## config.mk

```make
export PLATFORM = asap7
export DESIGN_NAME = cos_horner_ctrl
export DESIGN_NICKNAME = d
export VERILOG_FILES = /design/src/rtl/cos_horner_ctrl.sv
export SDC_FILE = /design/constraint.sdc
export NUM_CORES = 2
export LEC_CHECK = 0
export BUFFER_PORTS_ARGS = -buffer_cell BUFx4_ASAP7_75t_R
export CAP_MARGIN = 20
export CORE_ASPECT_RATIO = 1.75
export CORE_MARGIN = 3
export CORE_UTILIZATION = 65
export CORNER = TC
export DETAILED_ROUTE_END_ITERATION = 6
export PLACE_DENSITY = 0.86
export SYNTH_ARGS = -nofsm -noshare
export SYNTH_HDL_FRONTEND = slang
export SYNTH_SLANG_ARGS = --single-unit
export TNS_END_PERCENT = 20
```

## constraint.sdc

```tcl
# times in ps, capacitances in fF
create_clock -name clk -period 2480 [get_ports clk]
set_input_delay 496 -clock clk [delete_from_list [all_inputs] [get_ports clk]]
set_output_delay 496 -clock clk [all_outputs]
set_load 3 [all_outputs]
```

## src/rtl/cos_horner_ctrl.sv

```systemverilog
// cos_horner_ctrl: Horner-rule sequencer for an even cosine polynomial in signed Q(WI).(WF),
// time-sharing one saturating fixed-point multiplier between the squaring and every MAC step.
module cos_horner_ctrl #(
    parameter int WI    = 4,
    parameter int WF    = 16,
    parameter int NCOEF = 4,
    localparam int W    = WI + WF,
    localparam int KW   = $clog2(NCOEF)
) (
    input  logic               clk,
    input  logic               rst,
    input  logic               in_valid,
    output logic               in_ready,
    input  logic [W-1:0]       x_in,
    input  logic [NCOEF*W-1:0] coef_flat,
    output logic               out_valid,
    input  logic               out_ready,
    output logic [W-1:0]       y_out,
    output logic               busy,
    output logic               sat_flag
);
    typedef enum logic [1:0] {IDLE, SQUARE, HORNER, DONE} state_t;

    localparam logic [W-1:0] SMAX = {1'b0, {(W-1){1'b1}}};
    localparam logic [W-1:0] SMIN = {1'b1, {(W-1){1'b0}}};

    state_t             state_q;
    logic [W-1:0]       x_q, x2_q, acc_q, y_q;
    logic [NCOEF*W-1:0] coef_q;
    logic [KW-1:0]      k_q;
    logic               out_valid_q, in_ready_q, busy_q, sat_q;

    logic [W-1:0]       mul_a, mul_b, mul_d, c_k, sum_d;
    logic [2*W-1:0]     prod;
    logic signed [2*W-1:0] prod_sh;
    logic [W:0]         sum_w;
    logic               mul_ovf, add_ovf;

    // Single multiplier: operands are steered by state, squaring x in SQUARE and acc*x2 in HORNER.
    always_comb begin
        mul_a   = (state_q == SQUARE) ? x_q : acc_q;
        mul_b   = (state_q == SQUARE) ? x_q : x2_q;
        prod    = {{W{mul_a[W-1]}}, mul_a} * {{W{mul_b[W-1]}}, mul_b};
        prod_sh = $signed(prod) >>> WF;
        mul_ovf = prod_sh[2*W-1:W-1] != {(W+1){prod_sh[W-1]}};
        mul_d   = mul_ovf ? (prod_sh[2*W-1] ? SMIN : SMAX) : prod_sh[W-1:0];
        c_k     = coef_q[k_q*W +: W];
        sum_w   = {mul_d[W-1], mul_d} + {c_k[W-1], c_k};
        add_ovf = sum_w[W] ^ sum_w[W-1];
        sum_d   = add_ovf ? (sum_w[W] ? SMIN : SMAX) : sum_w[W-1:0];
    end

    always_ff @(posedge clk or posedge rst) begin
        if (rst) begin
            state_q     <= IDLE;
            x_q         <= '0;
            x2_q        <= '0;
            acc_q       <= '0;
            y_q         <= '0;
            coef_q      <= '0;
            k_q         <= '0;
            out_valid_q <= 1'b0;
            in_ready_q  <= 1'b1;
            busy_q      <= 1'b0;
            sat_q       <= 1'b0;
        end else begin
            case (state_q)
                IDLE: if (in_valid && in_ready_q) begin
                    x_q        <= x_in;
                    coef_q     <= coef_flat;
                    sat_q      <= 1'b0;
                    in_ready_q <= 1'b0;
                    busy_q     <= 1'b1;
                    state_q    <= SQUARE;
                end
                SQUARE: begin
                    x2_q    <= mul_d;
                    acc_q   <= coef_q[(NCOEF-1)*W +: W];
                    k_q     <= KW'(NCOEF-2);
                    sat_q   <= sat_q | mul_ovf;
                    state_q <= HORNER;
                end
                HORNER: begin
                    acc_q <= sum_d;
                    sat_q <= sat_q | mul_ovf | add_ovf;
                    if (k_q == '0) begin
                        y_q         <= sum_d;
                        out_valid_q <= 1'b1;
                        state_q     <= DONE;
                    end else begin
                        k_q <= k_q - 1'b1;
                    end
                end
                DONE: if (out_ready) begin
                    out_valid_q <= 1'b0;
                    in_ready_q  <= 1'b1;
                    busy_q      <= 1'b0;
                    state_q     <= IDLE;
                end
                default: state_q <= IDLE;
            endcase
        end
    end

    assign in_ready  = in_ready_q;
    assign out_valid = out_valid_q;
    assign y_out     = y_q;
    assign busy      = busy_q;
    assign sat_flag  = sat_q;
endmodule

```

**Word-level counts from Yosys, hierarchy flattened**

Index checks and enable logic that the tools add are counted.

- Bits in registers: 168
- Bits of input ports: 104

- Add/sub/neg operators: 2
- Multiply operators: 2
- Equality and inequality tests: 8
- Shift operators: 1
- Multiplexer cells: 22
- Bitwise gates (word level): 3
- Reductions and logical operators: 14

Operator list:

| kind | number |
|---|---|
| two-way mux 20 bit | 6 |
| variable part select 80 x 8 -> 20 bit | 1 |
| multiplier 20 x 20 -> 40 bit | 1 |
| one-hot mux 20 bit (2 select lines) | 1 |
| adder 20 x 20 -> 21 bit | 1 |
| != test 20 bit | 1 |
| AND reduction 3 bit | 3 |
| two-way mux 2 bit | 4 |
| != test 2 bit (second input constant) | 4 |
| one-hot mux 2 bit (4 select lines) | 1 |
| AND reduction 2 bit | 4 |
| one-hot mux 1 bit (2 select lines) | 3 |
| nonzero test 2 bit | 3 |
| multiplier 2 x 3 -> 5 bit (second input constant) | 1 |
| two-way mux 1 bit | 5 |
| == test 2 bit (second input constant) | 2 |
| zero test 2 bit | 2 |
| one-hot mux 2 bit (2 select lines) | 1 |
| one-hot mux 1 bit (3 select lines) | 1 |
| nonzero test 3 bit | 1 |
| == test 2 x 1 -> 1 bit (second input constant) | 1 |
| OR 1 bit | 2 |
| subtractor 2 x 1 -> 2 bit (second input constant) | 1 |
| logical AND 1 bit | 1 |
| XOR 1 bit | 1 |

**Longest topological paths before layout**

- Depth in word-level cells: 9
- Depth in mapped cells: 54
- Gate-level depth less buffers: 48

**Worst setup path before layout**

No wires, ideal clock.

- Kind: register -> register
- From: register state_q[1]
- To: register sat_q, in the netlist sat_flag
- Setup time: 24.2 ps
- Arrival: 1684.0 ps
- Slack: 771.8 ps
- Stages on the path, launching flop included: 52
- Path buffers: 8
- Period minus slack after synthesis: 1708.2 ps
- Cell sequence: DFFASRHQNx1 > BUFx2 > NAND2x1 > BUFx2 > BUFx2 > BUFx2 > BUFx2 > AOI21x1 > BUFx2 > NAND2x1 > FAx1 > FAx1 > INVx1 > FAx1 > INVx1 > FAx1 > INVx1 > FAx1 > [... 16 more ...] > NAND2x2 > AO21x1 > NAND2x1 > FAx1 > INVx1 > FAx1 > INVx1 > AO31x2 > AO222x2 > AO21x1 > AOI211x1 > AO21x1 > AOI211x1 > XNOR2x1 > BUFx6f > BUFx6f > AO22x1 > AOI21x1

- Word-level cells in the longest chain between the ends: 9

Ends and longest elaborated chain:

| item | line | RTL |
|---|---|---|
| start: declaration | 27 | `state_t state_q;` |
| start signal: assignment | 55 | `state_q <= IDLE;` |
| start signal: assignment | 74 | `state_q <= SQUARE;` |
| start signal: assignment | 81 | `state_q <= HORNER;` |
| == test 2 x 1 -> 1 bit | 41, 42, 67 |  |
| two-way mux 20 bit (on tied branches) | 41, 42 |  |
| multiplier 20 x 20 -> 40 bit | 43 | `prod = {{W{mul_a[W-1]}}, mul_a} * {{W{mul_b[W-1]}}, mul_b};` |
| != test 20 bit / two-way mux 20 bit (equally long branches) | 45, 46 |  |
| two-way mux 20 bit | 46 | `mul_d = mul_ovf ? (prod_sh[2*W-1] ? SMIN : SMAX) : prod_sh[W-1:0];` |
| adder 20 x 20 -> 21 bit | 48 | `sum_w = {mul_d[W-1], mul_d} + {c_k[W-1], c_k};` |
| XOR 1 bit | 49 | `add_ovf = sum_w[W] ^ sum_w[W-1];` |
| OR 1 bit | 85 | `sat_q <= sat_q \| mul_ovf \| add_ovf;` |
| one-hot mux 1 bit (3 select lines) | 67 | `case (state_q)` |
| end signal: assignment | 80 | `sat_q <= sat_q \| mul_ovf;` |
| end signal: assignment | 85 |  |
| end: declaration | 31 | `logic out_valid_q, in_ready_q, busy_q, sat_q;` |

Parallel ways exist; a longest one is shown, timed or not.
A chain may end at the register's enable or synchronous reset.

**Worst setup path after layout**

- From: register state_q[1]
- To: register acc_q[5]

- Word-level cells in the longest chain between the ends: 9

Ends and longest elaborated chain:

| item | line | RTL |
|---|---|---|
| == test 2 x 1 -> 1 bit | 41, 42, 67 |  |
| two-way mux 20 bit (on tied branches) | 41, 42 |  |
| multiplier 20 x 20 -> 40 bit | 43 |  |
| != test 20 bit / two-way mux 20 bit (equally long branches) | 45, 46 |  |
| two-way mux 20 bit | 46 |  |
| adder 20 x 20 -> 21 bit | 48 |  |
| two-way mux 20 bit / XOR 1 bit (equally long branches) | 50, 49 |  |
| two-way mux 20 bit | 50 | `sum_d = add_ovf ? (sum_w[W] ? SMIN : SMAX) : sum_w[W-1:0];` |
| one-hot mux 20 bit (2 select lines) | 67 |  |
| end signal: assignment | 78 | `acc_q <= coef_q[(NCOEF-1)*W +: W];` |
| end signal: assignment | 84 | `acc_q <= sum_d;` |
| end: declaration | 28 | `logic [W-1:0] x_q, x2_q, acc_q, y_q;` |

Parallel ways exist; a longest one is shown, timed or not.

==> impl_results.md <==
* Cts repair resizes at 0
* Drc violations at 0
* Number of DRC markers in iteration 0 at 732
* FMAX at 470 MHz
* Wire length on M2 at around 2.1 mm
* Final Cycle Share at 0.858
* Largest net degree at the start of global routing at around 160
* Post-CTS Setup Repair Bufs at 0
* CTS tree: built
* Top cell by count, worst path: FAx1
* Area share of the largest cell type after synthesis at 0.205
* #FFs+latches synth at roughly 170
* Most common library cells after synthesis: INVx1 (724), FAx1 (383), AND2x2 (340), NAND2x1 (267), OA21x2 (212)
* Crit path kind: register to register
* Final Max Slew Viols at 0
* Critical Path Slowest Stage Cell: FAx1
* DR WL/cell at 2.55 µm
* CTS Root Cell: BUFx8
* Total number of vias at between 20k and 30k
* Die width at 24.3 µm
* TNS Setup at 0 ps
* Total gr overflow at 0
* Final Setup Violations at 0
* Pre-antenna DRT Iters at 4
* Seq/Total Area, Yosys at 0.167
* CP max stage delay at between 150 and 200 ps
* Via density at 7.47
* Global-route usage over all layers at 0.123
* DR WL M3 at 5.39 mm
* Startpoint Class: register
* Vert. Die Dim at ~38 µm
* Top cells by area, synth: FAx1 (20%), DFFASRHQNx1 (17%), INVx1 (8.3%)
* RSZ-0062 raised after global routing: false
* Area of the multi-input gates at ~270 µm²
* Fin. Hold Viols at 0
* Fin crit period at 2129 ps
* Yosys cell types at 50
* Num rows at 117
* Slew @ Worst Pin at 241 ps
* CTS H-Tree Depth at 4
* Starting Density at 0.663
* MaxCap Viol Count at 0
* Routed Antenna Nets at 0
* Mapped cell area at roughly 380 µm²
* CP required at 2560 ps
* First-pass GRT wire length at 14.6 mm
* Hpwl dp at 8.07 mm
* Hold Buf Count CTS at 0
* M4 routed WL at 1.11 mm
* Gate count of the mapped netlist at 3265
* # clock sinks at between 150 and 200
* Ys Warns at 1
* Most frequent cell after synthesis: INVx1
* Ys flop type: DFFASRHQNx1
* Leading area contributor after synthesis: FAx1
* Share of layout cells above drive strength 1 at 0.342
* Port Buf Inserts at 127
* Setup crit end kind: register
* Die area at 926 µm²
* Clock transition at path regs at 19 ps
* ANT cells at 0
* Placer Congestion at 0.671
* Synth async-reset ratio at 1.00
* Syn avg cell area at around 0.12 µm²
* IO Count at around 130
* WP data arrival at 2209 ps
* Fill count at around 2.7k
* Largest fanout on the critical path at 61
* Slew HR at 0.246
* Sequential Area at 63.7 µm²
* CORE AREA at 577 µm²
* Clock Path Buffers at 3
* Final Skew at 8.74 ps
* Area grow syn2layout at 6.73%
* Status: finished, final reports clean
* Drt total wl at 9.43 mm
* Final Net Count at approximately 4k
* CTS Buf Count at 25
* Skew-Pair Late Insertion Delay at 89 ps
* Hold Crit Class: register to register
* Number of global-route vias before repair at 27.5k
## layout make-up
cell class                      instances  area share
Clock buffer                           30      0.0156
Clock inverter                          3    0.000572
Inverter                              726      0.0781
Multi-Input combinational cell       2205       0.672
Sequential cell                       168       0.156
Tap cell                              234      0.0167
Tie cell                              168      0.0180
Timing Repair Buffer                  164      0.0429
## critical path, delay by kind of cell, from the launching register on
kind / cells / cell delay [ps]
AO/OA/AOI/OAI: 13 / 439
XOR/XNOR: 5 / 280
adder cells (fa/ha/maj): 7 / 602
buffers and inverters: 5 / 248
flip-flops: 1 / 57
AND/OR/NAND/NOR: 9 / 439
## logic make-up after synthesis
logic type,share of synthesized area
other,0.000115
flip-flops,0.167
adder cells (fa/ha/maj),0.231
AND/OR/NAND/NOR,0.207
AO/OA/AOI/OAI,0.190
XOR/XNOR,0.0882
buffers and inverters,0.116
## through the flow
| stage | cells | utilization | worst slack [ps] | hold slack (ps) | area [µm²] |
|---|---|---|---|---|---|
| detailed placement | 3664 | 0.695 | 409 | 59.5 | 401 |
| CTS | 3697 | 0.707 | 402 | 59.7 | 408 |
| global route | 3698 | 0.707 | 299 | 61.3 | 408 |
| global placement | 3649 | 0.691 | 436 | 57.5 | 399 |
| finish | 3698 | 0.707 | 351 | 59.0 | 408 |
| floorplan | 3432 | - | 772 | 55.2 | 389 |
## flip-flops by register name (all words and copies together), names as in the netlist
name / count
state_q: 2
y_out: 20
coef_q: 80
k_q: 2
busy: 1
sat_flag: 1
in_ready: 1
acc_q: 20
x_q: 20
out_valid: 1
x2_q: 20
## cells in the final DEF, fill, tap and decap left out, types with 19 or more instances in the layout
| master | Yosys | routed |
|---|---|---|
| FAx1 | 383 | 383 |
| OR2x2 | 47 | 47 |
| AOI21x1 | 56 | 56 |
| BUFx3 | 9 | 20 |
| AND2x2 | 340 | 340 |
| DFFASRHQNx1 | 168 | 168 |
| NAND2x1 | 267 | 267 |
| AO21x1 | 167 | 167 |
| MAJx2 | 78 | 78 |
| OA22x2 | 19 | 19 |
| OR3x1 | 26 | 26 |
| OA21x2 | 212 | 212 |
| INVx1 | 724 | 723 |
| OA211x2 | 46 | 46 |
| BUFx4 | 0 | 127 |
| OAI21x1 | 47 | 47 |
| TIEHIx1 | 1 | 168 |
| XOR2x2 | 84 | 84 |
| AND3x1 | 79 | 79 |
| NOR2x1 | 79 | 79 |
| XNOR2x2 | 124 | 124 |
| BUFx8 | 0 | 19 |
## per-layer routing
layer  GRT usage  vias to the layer above  part of all wire
M4        0.0345                      372              0.12
M6             0                        8           0.00011
M5        0.0655                        8             0.085
M2         0.199                    15674              0.22
M7       0.00311                        -            0.0030
M3         0.294                     2100              0.57
M1             -                     9463                 -
## worst paths after layout
check | from | to | slack, ps | depth (start not counted)
min | busy$_DFFE_PP0P_ | busy$_DFFE_PP0P_ | 59 | 1
max | state_q[1]$_DFFE_PP0P_ | acc_q[5]$_DFFE_PP0P_ | 351 | 39
max reg2reg | state_q[1]$_DFFE_PP0P_ | acc_q[5]$_DFFE_PP0P_ | 351 | 39
min reg2reg | busy$_DFFE_PP0P_ | busy$_DFFE_PP0P_ | 59 | 1
max in group asynchronous | rst | sat_flag$_DFFE_PP0P_ | 1885 | 3
min in group asynchronous | rst | x_q[7]$_DFFE_PP0P_ | 430 | 2
Power is left out: the tool's default activity adds up to more than one toggle a clock period on the data nets, which glitch-free logic cannot reach.
